[src/rtl/eprisc_frameslave.sv]
// Byte-framed bus slave: assembles {write, addr, data} frames from host strobes,
// issues one req/ack peripheral transaction and streams the read response back.
// Optional frame parity byte is enabled with `define FRAMESLAVE_PARITY_EN.
module eprisc_frameslave #(
   parameter int unsigned ADDR_W     = 15,
   parameter int unsigned DATA_W     = 16,
   parameter int unsigned RESP_BYTES = 4,
   parameter int unsigned TIMEOUT    = 15
) (
   input  logic                      iClk,
   input  logic                      iRst,
   input  logic                      iSelect,
   input  logic                      iStrobe,
   input  logic [7:0]                iMOSI,
   output logic [7:0]                oMISO,
   output logic                      oBusy,
   output logic                      oErr,
   output logic                      oReq,
   output logic                      oWrite,
   output logic [ADDR_W-1:0]         oAddr,
   output logic [DATA_W-1:0]         oWData,
   input  logic [8*RESP_BYTES-1:0]   iRData,
   input  logic                      iAck
);

   localparam int unsigned RD_W = 8 * RESP_BYTES;
   localparam int unsigned FW   = 1 + ADDR_W + DATA_W;
   localparam int unsigned NB   = (FW + 7) / 8;
`ifdef FRAMESLAVE_PARITY_EN
   localparam int unsigned NBT  = NB + 1;
`else
   localparam int unsigned NBT  = NB;
`endif
   localparam int unsigned BCW  = $clog2(NBT + 1);
   localparam int unsigned RCW  = $clog2(RESP_BYTES + 1);

   typedef enum logic [2:0] {IDLE, RECV, ISSUE, SEND, DONE} state_t;

   state_t            state;
   logic [8*NBT-1:0]  frame;
   logic [8*NBT-1:0]  next_frame;
   logic [BCW-1:0]    bcnt;
   logic [RCW-1:0]    rcnt;
   logic [7:0]        wcnt;
   logic [RD_W-1:0]   sreg;
   logic [RD_W-1:0]   shifted;
   logic              parity_ok;
   logic              frame_wr;

   // Frame as it will look once the byte on iMOSI is stored; lets the final
   // strobe decode the complete frame in the same cycle.
   always_comb begin
      next_frame = frame;
      for (int unsigned i = 0; i < NBT; i++) begin
         if (bcnt == BCW'(i)) next_frame[i*8 +: 8] = iMOSI;
      end
      frame_wr = next_frame[FW-1];
      shifted  = sreg >> 8;
`ifdef FRAMESLAVE_PARITY_EN
      begin
         logic [7:0] p;
         p = '0;
         for (int unsigned i = 0; i < NB; i++) p = p ^ next_frame[i*8 +: 8];
         parity_ok = (p == next_frame[NB*8 +: 8]);
      end
`else
      parity_ok = 1'b1;
`endif
   end

   always_ff @(posedge iClk) begin
      if (iRst) begin
         state  <= IDLE;
         frame  <= '0;
         bcnt   <= '0;
         rcnt   <= '0;
         wcnt   <= '0;
         sreg   <= '0;
         oMISO  <= '0;
         oBusy  <= 1'b0;
         oErr   <= 1'b0;
         oReq   <= 1'b0;
         oWrite <= 1'b0;
         oAddr  <= '0;
         oWData <= '0;
      end else begin
         oErr <= 1'b0;
         if (!iSelect) begin
            state <= IDLE;
            oReq  <= 1'b0;
            oBusy <= 1'b0;
            bcnt  <= '0;
            rcnt  <= '0;
            wcnt  <= '0;
            oMISO <= '0;
         end else begin
            case (state)
               IDLE, RECV: begin
                  state <= RECV;
                  if (iStrobe) begin
                     frame <= next_frame;
                     if (bcnt == BCW'(NBT - 1)) begin
                        bcnt   <= '0;
                        oWrite <= frame_wr;
                        oAddr  <= next_frame[DATA_W +: ADDR_W];
                        oWData <= next_frame[DATA_W-1:0];
                        if (parity_ok) begin
                           state <= ISSUE;
                           oReq  <= 1'b1;
                           oBusy <= 1'b1;
                           wcnt  <= '0;
                        end else begin
                           oErr <= 1'b1;
                           if (frame_wr) begin
                              state <= DONE;
                           end else begin
                              state <= SEND;
                              sreg  <= '1;
                              oMISO <= 8'hFF;
                              rcnt  <= '0;
                           end
                        end
                     end else begin
                        bcnt <= bcnt + BCW'(1);
                     end
                  end
               end
               ISSUE: begin
                  // Ack is checked first so a coincident timeout loses.
                  if (iAck) begin
                     oReq  <= 1'b0;
                     oBusy <= 1'b0;
                     if (oWrite) begin
                        state <= DONE;
                     end else begin
                        state <= SEND;
                        sreg  <= iRData;
                        oMISO <= iRData[7:0];
                        rcnt  <= '0;
                     end
                  end else if (wcnt == 8'(TIMEOUT - 1)) begin
                     oReq  <= 1'b0;
                     oBusy <= 1'b0;
                     oErr  <= 1'b1;
                     if (oWrite) begin
                        state <= DONE;
                     end else begin
                        state <= SEND;
                        sreg  <= '1;
                        oMISO <= 8'hFF;
                        rcnt  <= '0;
                     end
                  end else begin
                     wcnt <= wcnt + 8'd1;
                  end
               end
               SEND: begin
                  if (iStrobe) begin
                     if (rcnt == RCW'(RESP_BYTES - 1)) begin
                        state <= DONE;
                        oMISO <= '0;
                     end else begin
                        rcnt  <= rcnt + RCW'(1);
                        sreg  <= shifted;
                        oMISO <= shifted[7:0];
                     end
                  end
               end
               DONE:    state <= DONE;
               default: state <= IDLE;
            endcase
         end
      end
   end

endmodule

[config.mk]
export PLATFORM = ihp-sg13g2
export DESIGN_NAME = eprisc_frameslave
export DESIGN_NICKNAME = d
export VERILOG_FILES = /design/src/rtl/eprisc_frameslave.sv
export SDC_FILE = /design/constraint.sdc
export NUM_CORES = 1
export LEC_CHECK = 0
export ABC_AREA = 1
export BUFFER_PORTS_ARGS = -buffer_cell sg13g2_buf_2
export CORE_UTILIZATION = 45
export CTS_BUF_LIST = sg13g2_buf_16
export CTS_CLUSTER_SIZE = 5
export DETAILED_ROUTE_END_ITERATION = 12
export GPL_TIMING_DRIVEN = 1
export HOLD_SLACK_MARGIN = 0.05
export PLACE_DENSITY_LB_ADDON = 0.2
export SLEW_MARGIN = 20
export SYNTH_ARGS = -nofsm -noshare
export SYNTH_HDL_FRONTEND = slang
export SYNTH_SLANG_ARGS = --single-unit
[constraint.sdc]
create_clock -name iClk -period 1.94 [get_ports iClk]
set_clock_uncertainty 0.2 [all_clocks]
set_input_delay 0 -clock iClk [delete_from_list [all_inputs] [get_ports iClk]]
set_output_delay 0 -clock iClk [all_outputs]
set_load 0.005 [all_outputs]
# Word-level counts from Yosys, hierarchy flattened
# Cells that the tools add are included.
# totals
elab_cells,96
in_bits,45
ramBits,0
latch_bits,0
mem_count,0
rom_bits,0
ff_bits,123
# op_classes
n_shift,0
n_div,0
mux,44
n_addsub,3
order_cmp,0
n_eq_ne,19
reduce_logical,16
mul,0
bitwise_logic,2
# ops
cell,n
$mux W32,6
$mux W8,14
$pmux W32 S2,1
$mux W3,11
$pmux W8 S2,2
$eq A3 B2 Y1 const B,5
$ne A2 B2 Y1 const B,7
$pmux W3 S4,1
$reduce_and A4 Y1,3
$reduce_and A5 Y1,2
$ne A3 B3 Y1 const B,3
$add A8 B1 Y8 const B,1
$eq A8 B4 Y1 const B,1
$reduce_and A7 Y1,1
$add A3 B1 Y3 const B,2
$eq A3 B1 Y1 const B,2
$logic_not A3 Y1,2
$pmux W3 S2,1
$reduce_and A3 Y1,2
$mux W1,5
$mux W2,2
$reduce_bool A2 Y1,2
$reduce_or A2 Y1,2
$reduce_or A4 Y1,1
4 further kinds,5

# Logic depth before layout (Yosys ltp)
# Gate-level depths: netlist (run 1).
# logic_depth
word_depth,4
depth_mapped,12
mapped_depth_nobuf,11

# Worst setup path before layout (run 1)
# Ideal clock, no wire load.
# synth_path
path_kind,reg-to-reg
start,reg state[1]
end,reg sreg[24]
setup_time_ps,118
t_required_ps,1622
synth_period_minus_slack_ps,1385
arrival_time_ps,1067
path_stages_with_launch,13
path_slack_ps,555
cell_sequence,dfrbpq_1 > inv_4 > nor3_2 > nand2_1 > buf_4 > nand3_1 > buf_4 > nand2_2 > buf_4 > nor2b_2 > buf_8 > nand2_1 > nor2b_2
# synth_via
elab_chain_cells,3
word_cells_on_any_way,10
# synth_rtl
item,line_no,source
from (decl),39,state_t state;
from (signal assigned),73,state <= IDLE;
from (signal assigned),89,state <= IDLE;
from (signal assigned),99,state <= RECV;
$eq A3 B2 Y1,97,case (state)
$ne A3 B3 Y1 (no line) (tied with other cells),--,
$reduce_and A7 Y1 (no line),--,
to (signal assigned),137,sreg <= iRData;
to (signal assigned),164,sreg <= shifted;
to (decl),45,logic [RD_W-1:0] sreg;
# Parallel ways exist; a longest one is shown, timed or not.
# A chain may end at the register's enable or synchronous reset.

# Worst setup path in the final report (run 1)
# layout_path
start,reg state[2]
end,reg frame[13]
# layout_via
elab_chain_cells,3
word_cells_on_any_way,4
# layout_rtl
item,line_no,source
$eq A3 B1 Y1 or $logic_not A3 Y1 (tied branches),97,
$reduce_or A2 Y1 (*),97,
$reduce_and A3 Y1 (no line) (*),--,
to (signal assigned),101,frame <= next_frame;
to (decl),40,logic [8*NBT-1:0] frame;
# Every way passes the cells marked *; elsewhere a longest branch is shown, timed or not.

==> impl_metrics.toml, run 1 <==
[sta]
fmaxAchievable_ghz = 0.557
slew-limit-headroom_pct = 85.7
final-hold-violation-count = 0
finalSetupTns_ns = 0
period_share_pct = 92.6
tightest_slew_ns = 0.357
setup_viol = 0
drv_slew = 0
rsz0062_at_grt = "false"
period_needed_ns = 1.80
drv_fanout = 1
whs_ns = 0.0799

[global_routing]
grt_max_degree = 17
grtUsagemetal2_pct = 22.0
grt_usage_pct = 7.99
grt_pass1_wl_microns = 31800
overflow = 0
metal3_usage_pct = 11.0
busiest_layer = "Metal2"
use_metal4_pct = 0.208
antenna_found_initial = 0
grt_pass1_vias = 5197

[run_status]
outcome = "complete, but fails checks"
violations = "max-fanout violations"

[clocking]
cts-root-buf = "buf_16"
numCtsBuffers = 17
clk_path_buf_depth = 2
htree_levels = 4
worstSkewPairLatency_ns = 0.22
cts.clk_slew.worst_paths_ns = 0.03
cts.sinks = 107
cts_resized = 0
cts_tree = "done"

[logic_synthesis]
syn_area_per_cell_sq_um = 14.7
yosys.area.top_type = "dfrbpq_1"
ys_ff_latch = 107
synth_flop_cell = "dfrbpq_1"
synth.yosys.warnings = 1
yosysSeqAreaShare_pct = 51.4
synth_area_sq_um = 10200
synth_common_cells = "dfrbpq_1 (107), inv_1 (95), o21ai_1 (92)"
synth.most_common_cell = "dfrbpq_1"
yosysUniqueCellTypes = 27
synth_area_leaders = "dfrbpq_1 (51%), o21ai_1 (8.2%), a21oi_1 (6.1%)"
netlist_instances = 692
synth_top_area_share_pct = 51.4

[layout]
fin_nets = 1014
multiInputGateArea_sq_um = 3960
antennaDiodeCount = 0
seq_area_sq_um = 5240
area_delta_synth_final_pct = 31.0
n_fill_cell = 1225
layout-drive-gt1-share_pct = 19.4

[worst_setup_path]
critPathTopFamily = "buffers and inverters"
cp.arrival_ns = 1.69
crit_fanout = 8
required_ns = 1.83
worstSetupPathType = "flop to flop"
crit_path_max_incr_delay_ns = 0.20
crit_slowest_cell = "dfrbpq_1"
crit_top_cell = "buf_1"
path_buf_inv = 6
cp-end-kind = "flop"
crit_chain = "inv_1 -> nand2_2 -> nor2_1 -> inv_1 -> nor2_2 -> buf_1 -> buf_1 -> buf_1 -> buf_1 -> o21ai_1 -> a21oi_1"
cp-start-kind = "flop"

[floorplanning]
die-area_sq_um = 34400
num_rows = 39
die_y_microns = 186
dieWidth_microns = 186
coreArea_sq_um = 22100
boundaryPins = 88
n_tap_cell = 0
start_util_pct = 46.0

[placed_design]
io_buffer_count = 87
gp_congestion = 0.503
dp.final_hpwl_microns = 15400

[job]
cap_violations = 0

[route]
drt_iter0_markers = 345
vias = 5063
ant_nets = 0
firstDrtPassIters = 4
detail_route.wl_per_cell_microns = 20.4
wirelength_microns = 19800
route.detailed.drc = 0
viasPerCell = 5.21

[worst_hold_path]
hp-class = "flop to flop"

[pwr]
p_leak_nw = 624
powerDensity_nw_per_um2 = 389
power_mw = 5.19
peakVddDrop_mv = 24.8
## per-stage QoR
stage | area (sq um) | worst slack, ns | util, % | instances
floorplan | 11000 | 0.555 | - | 798
detailed placement | 11800 | 0.189 | 53.3 | 904
global placement | 11800 | 0.260 | 53.3 | 904
CTS | 13400 | 0.173 | 60.3 | 972
finish | 13400 | 0.144 | 60.3 | 972
global route | 13400 | 0.0118 | 60.3 | 972
## routing by layer
metal   wire, microns  vias to the layer above
Metal1              -                     2758
Metal3           7450                      137
Metal4            851                        2
Metal5              6                        -
Metal2          11500                     2166
## kinds of logic (layout without fill, tap and decap cells)
logic type / count (synthesis) / count (layout) / synth area share (%)
flops: 107 / 107 / 51.4
compound gates: 179 / 179 / 16.2
buf+inv: 143 / 317 / 9.70
other cells: 1 / 107 / 0.0712
simple gates: 262 / 262 / 22.6
## flip-flops by register name (all words and copies together) (netlist names)
register and cells:
bcnt 3, state 3, wcnt 8, rcnt 3, frame 24, oReq 1
oMISO 8, oWrite 1, oErr 1, sreg 24, oWData 16, oAddr 15
## path summary, 6_finish.rpt
| path | start | end | slack (ns) | depth (start not counted) |
|---|---|---|---|---|
| max | state[2]$_SDFFE_PP0P_ | frame[13]$_SDFFE_PP0P_ | 0.14 | 11 |
| min | rcnt[2]$_SDFFE_PP0P_ | rcnt[2]$_SDFFE_PP0P_ | 0.08 | 1 |
| max reg2reg | state[2]$_SDFFE_PP0P_ | frame[13]$_SDFFE_PP0P_ | 0.14 | 11 |
| min reg2reg | rcnt[2]$_SDFFE_PP0P_ | rcnt[2]$_SDFFE_PP0P_ | 0.08 | 1 |
## what timing repair did
item                                   in CTS  in global routing
endpoints found under the hold margin     104                  0
setup endpoints to repair                   0                  0
hold buffers                               46                  0
setup buffers                               0                  0
## area by class of cell
| cell class | count | share of cell area, % |
|---|---|---|
| Tie cell | 107 | 5.82 |
| Timing Repair Buffer | 192 | 14.9 |
| Clock buffer | 17 | 5.77 |
| Inverter | 103 | 4.36 |
| Clock inverter | 5 | 0.204 |
| Multi-Input combinational cell | 441 | 29.6 |
| Sequential cell | 107 | 39.3 |
## report_power, final
part	switching, mW	internal, mW
Sequential	0.0125	3.03
Combinational	0.136	0.108
Clock	0.632	1.27
Total	0.780	4.41
## cells in the final DEF, fill, tap and decap left out, types with 2 or more instances in the layout
cell type	instances
tiehi	107
dfrbpq_1	107
inv_2	6
a22oi_1	18
buf_2	90
nor2_2	24
nor2b_1	14
nand2_1	84
nor2b_2	8
nand2_2	37
nor3_2	2
and2_1	2
nand4_1	5
a21oi_1	69
buf_4	3
nand3_1	7
buf_1	53
nand2b_1	3
buf_16	17
nor2_1	52
dlygate4sd3_1	46
inv_4	2
o21ai_1	92
inv_1	100
nor3_1	21
Power figures use the tool's default switching activity.
==> run 2, diff against run 1 <==
--- a/config.mk
+++ b/config.mk
@@ -8,2 +8,3 @@
 export ABC_AREA = 1
+export ABC_CLOCK_PERIOD_IN_PS = 1940
 export BUFFER_PORTS_ARGS = -buffer_cell sg13g2_buf_2
@@ -15,3 +16,3 @@
 export HOLD_SLACK_MARGIN = 0.05
-export PLACE_DENSITY_LB_ADDON = 0.2
+export PLACE_DENSITY = 0.67
 export SLEW_MARGIN = 20
--- a/constraint.sdc
+++ b/constraint.sdc
@@ -4,2 +4,2 @@
 set_output_delay 0 -clock iClk [all_outputs]
-set_load 0.005 [all_outputs]
+set_load 0.1 [all_outputs]
==> impl_metrics.toml, run 2 (same netlist as run 1, synthesis figures left out) <==
[run_status]
outcome = "complete, but fails checks"
violations = "max-fanout violations"

[floorplanning]
boundaryPins = 88
n_tap_cell = 0
num_rows = 39
start_util_pct = 46.0
dieWidth_microns = 186
die_y_microns = 186
die-area_sq_um = 34400
coreArea_sq_um = 22100

[clocking]
cts-root-buf = "buf_16"
numCtsBuffers = 17
clk_path_buf_depth = 2
cts_setup_buffers = 0
htree_levels = 4
cts.clk_slew.worst_paths_ns = 0.03
cts_tree = "done"
cts.sinks = 107
worstSkewPairLatency_ns = 0.22

[placed_design]
placed_cells = 907
io_buffer_count = 87
dp.final_hpwl_microns = 15700
gp_congestion = 0.493

[layout]
fin_nets = 1015
seq_area_sq_um = 5240
final_cell_mix = "dfrbpq_1 (107), tiehi (107), inv_1 (100)"
antennaDiodeCount = 0
layout-drive-gt1-share_pct = 19.2
largestRegisters = "frame x24, sreg x24, oWData x16"
multiInputGateArea_sq_um = 3960
area_delta_synth_final_pct = 30.7
n_fill_cell = 1194
fin_cells = 973

[worst_setup_path]
cp.arrival_ns = 1.57
cp-end-kind = "flop"
worstSetupPathType = "flop to flop"
cp-start-kind = "flop"
crit_fanout = 8
worstSetupStartpoint = "state[2]$_SDFFE_PP0P_"
r2r-start = "state[2]$_SDFFE_PP0P_"
required_ns = 1.83

[pwr]
peakVddDrop_mv = 12.4
p_sw_share_pct = 14.9
comb_power_share_pct = 4.8
powerDensity_nw_per_um2 = 389
pwr-share-clk_pct = 36.5
pwr-share-seq_pct = 58.7
switchingPower_mw = 0.773
internal_power_mw = 4.41
p_leak_nw = 632

[global_routing]
grt_pass1_wl_microns = 32500
overflow = 0
grt_max_degree = 17
grt_usage_pct = 8.10
antenna_found_initial = 0
grt_pass1_vias = 5184

[route]
drt_iter0_markers = 335
firstDrtPassIters = 4
metal3_length_microns = 7670
wl_metal4_microns = 519
viasPerCell = 5.24
wirelength_microns = 20100
ant_nets = 0
vias = 5094
highest-signal-layer = "Metal4"
route.detailed.drc = 0
wl_metal2_microns = 11900
detail_route.wl_per_cell_microns = 20.7

[worst_hold_path]
worstHoldStart = "rcnt[2]$_SDFFE_PP0P_"
hp-class = "flop to flop"

[job]
cap_violations = 0

[sta]
tightest_slew_ns = 0.304
slew-limit-headroom_pct = 87.9
finalSetupTns_ns = 0
drv_slew = 0
rsz0062_at_grt = "false"
period_share_pct = 86.3
final-hold-violation-count = 0
fmaxAchievable_ghz = 0.598
period_needed_ns = 1.67
drv_fanout = 1
setup_viol = 0
## run 2: cell types whose count changed in the layout (fill, tap and decap cells not counted), sizes merged
cell / change
buf: +3
dlygate4sd3: -2
## run 2: layout make-up
cell class / instances / share of cell area (%)
tie cells: 107 / 5.83
flip-flops and latches: 107 / 39.3
clock inverters: 5 / 0.204
multi-input cells: 441 / 29.7
clock buffers: 17 / 5.79
inverters: 103 / 4.37
repair buffers: 193 / 14.7
## run 2: worst paths after layout
kind | cells past startpoint | slack, ns | end
max | 10 | 0.27 | oWData[10]$_SDFFE_PP0P_
min | 1 | 0.08 | rcnt[2]$_SDFFE_PP0P_
max reg2reg | 10 | 0.27 | oWData[10]$_SDFFE_PP0P_
min reg2reg | 1 | 0.08 | rcnt[2]$_SDFFE_PP0P_
## run 2: what timing repair did
| item | CTS | global route |
|---|---|---|
| gates resized for setup | 0 | 0 |
| hold buffers | 44 | 0 |
| hold endpoints to repair | 104 | 0 |
## run 2: metrics by stage
stage | total power, mW | util, % | setup slack (ns) | hold slack, ns | area, sq um
2_1_floorplan | 3.18 | - | 0.551 | -0.0622 | 11000
3_5_place_dp | 3.25 | 53.3 | 0.259 | -0.0363 | 11800
5_1_grt | 5.33 | 60.2 | 0.0847 | 0.0923 | 13300
4_1_cts | 5.22 | 60.2 | 0.269 | 0.0841 | 13300
3_3_place_gp | 3.25 | 53.3 | 0.322 | -0.0394 | 11800
6_report | 5.19 | 60.2 | 0.266 | 0.0786 | 13300
## run 2: power by group through the flow
stage | combinational (mW) | sequential [mW] | clock [mW]
2_1_floorplan | 0.114 | 3.07 | 0
3_3_place_gp | 0.182 | 3.07 | 0
3_5_place_dp | 0.187 | 3.07 | 0
4_1_cts | 0.242 | 3.04 | 1.93
5_1_grt | 0.276 | 3.04 | 2.01
6_report | 0.247 | 3.04 | 1.89
## run 2: critical path: stages (launching register included)
cell	delay (ns)
dfrbpq_1	0.20
inv_1	0.05
nand2_2	0.07
nor2_1	0.12
inv_1	0.09
nor2_2	0.13
nand2_1	0.15
buf_1	0.18
buf_1	0.17
o21ai_1	0.13
a21oi_1	0.05
## run 2: layer usage
| metal | up-vias | track usage (%) |
|---|---|---|
| Metal1 | 2760 | - |
| Metal2 | 2239 | 22.6 |
| Metal3 | 95 | 11.0 |
| Metal4 | 0 | 0 |
| Metal5 | - | 0 |
==> run 3, diff against run 2 <==
- CORE_UTILIZATION: 45 -> 55
- PLACE_DENSITY: 0.67 -> 0.79
==> impl_metrics.toml, run 3 (same netlist as run 1, synthesis figures left out) <==
[sta]
drv_fanout = 1
setup_viol = 0
final-hold-violation-count = 0
fmaxAchievable_ghz = 0.570
period_share_pct = 90.5
finalSetupTns_ns = 0
tightest_slew_ns = 0.374
drv_slew = 0
slew-limit-headroom_pct = 85.1
period_needed_ns = 1.76
whs_ns = 0.0836
rsz0062_at_grt = "false"

[worst_setup_path]
cp-end-kind = "flop"
required_ns = 1.82
cp-start-kind = "flop"
worstSetupPathType = "flop to flop"
cp.arrival_ns = 1.64
reg2regPathDepth = 10
crit_fanout = 8

[global_routing]
grt_pass1_vias = 5289
grt_pass1_wl_microns = 33600
grt_usage_pct = 9.97
overflow = 0
antenna_found_initial = 0
grt_max_degree = 17

[route]
wirelength_microns = 21200
viasPerCell = 5.46
route.detailed.drc = 0
firstDrtPassIters = 6
drt_iter0_markers = 349
wl_metal2_microns = 12300
ant_nets = 0
vias = 5285
detail_route.wl_per_cell_microns = 21.9
metal3_length_microns = 7660
wl_metal4_microns = 1170

[floorplanning]
coreArea_sq_um = 18000
num_rows = 35
dieWidth_microns = 171
n_tap_cell = 0
start_util_pct = 56.7
boundaryPins = 88
die-area_sq_um = 29300
die_y_microns = 171

[layout]
antennaDiodeCount = 0
multiInputGateArea_sq_um = 3960
seq_area_sq_um = 5240
largestRegisters = "frame x24, sreg x24, oWData x16"
final_cell_mix = "dfrbpq_1 (107), tiehi (107), inv_1 (100)"
layout-drive-gt1-share_pct = 19.4
area_delta_synth_final_pct = 30.5
final_area_sq_um = 13300
n_fill_cell = 779
fin_cells = 968
fin_nets = 1010

[worst_hold_path]
hold_depth = 1
hp-class = "flop to flop"

[clocking]
worstSkewPairLatency_ns = 0.21
cts.clk_slew.worst_paths_ns = 0.03
cts.sinks = 107
cts-root-buf = "buf_16"
clk_path_buf_depth = 2
numCtsBuffers = 17
cts_resized = 0
htree_levels = 4
cts_tree = "done"

[placed_design]
placed_cells = 901
gp_congestion = 0.481
dp.final_hpwl_microns = 15300
dpl_cell_area_sq_um = 11800
io_buffer_count = 87

[run_status]
outcome = "complete, but fails checks"
violations = "max-fanout violations"

[pwr]
p_leak_nw = 393
power_mw = 5.20
powerDensity_nw_per_um2 = 391
peakVddDrop_mv = 4.81

[job]
cap_violations = 0
-- run 3: routing by layer --
layer / track usage (%) / share of wire (%) / up-vias
Metal5: 0 / 0 / -
Metal3: 12.9 / 36 / 170
Metal4: 0.342 / 5.5 / 0
Metal2: 28.4 / 58 / 2375
Metal1: - / - / 2740
-- run 3: what timing repair did --
item,4_1_cts,5_1_grt
setup buffers,0,0
hold endpoints to repair,104,0
hold buffers,45,0
-- run 3: layout make-up --
class | count | share of cell area [%]
clock buffers | 17 | 5.79
clock inverters | 5 | 0.204
inverters | 103 | 4.38
multi-input cells | 441 | 29.7
flip-flops and latches | 107 | 39.4
tie cells | 107 | 5.84
repair buffers | 188 | 14.7
-- run 3: per-stage QoR --
step | utilization [%] | worst slack (ns)
after floorplan | - | 0.551
after global placement | 65.5 | 0.303
after detailed placement | 65.5 | 0.248
after CTS | 74.1 | 0.204
after global routing | 74.1 | 0.0279
final | 74.1 | 0.184
-- run 3: power by group --
group	total [mW]	switching, mW	internal [mW]
clock	1.91	0.638	1.27
combinational	0.250	0.142	0.107
sequential	3.04	0.0141	3.03
total	5.20	0.794	4.41
-- run 3: worst max-delay path, stage by stage (launching register included) --
cell and delay, ns:
dfrbpq_1 0.20, inv_1 0.05, nand2_2 0.06, nor2_1 0.12, inv_1 0.09, nor2_2 0.14
buf_1 0.19, buf_1 0.20, buf_1 0.20, o21ai_1 0.08, a21oi_1 0.08
-- run 3: final timing paths --
| check | startpoint | slack (ns) | endpoint |
|---|---|---|---|
| setup / recovery | state[2]$_SDFFE_PP0P_ | 0.18 | frame[18]$_SDFFE_PP0P_ |
| hold / removal | rcnt[2]$_SDFFE_PP0P_ | 0.08 | rcnt[2]$_SDFFE_PP0P_ |
| setup reg to reg | state[2]$_SDFFE_PP0P_ | 0.18 | frame[18]$_SDFFE_PP0P_ |
| hold reg to reg | rcnt[2]$_SDFFE_PP0P_ | 0.08 | rcnt[2]$_SDFFE_PP0P_ |
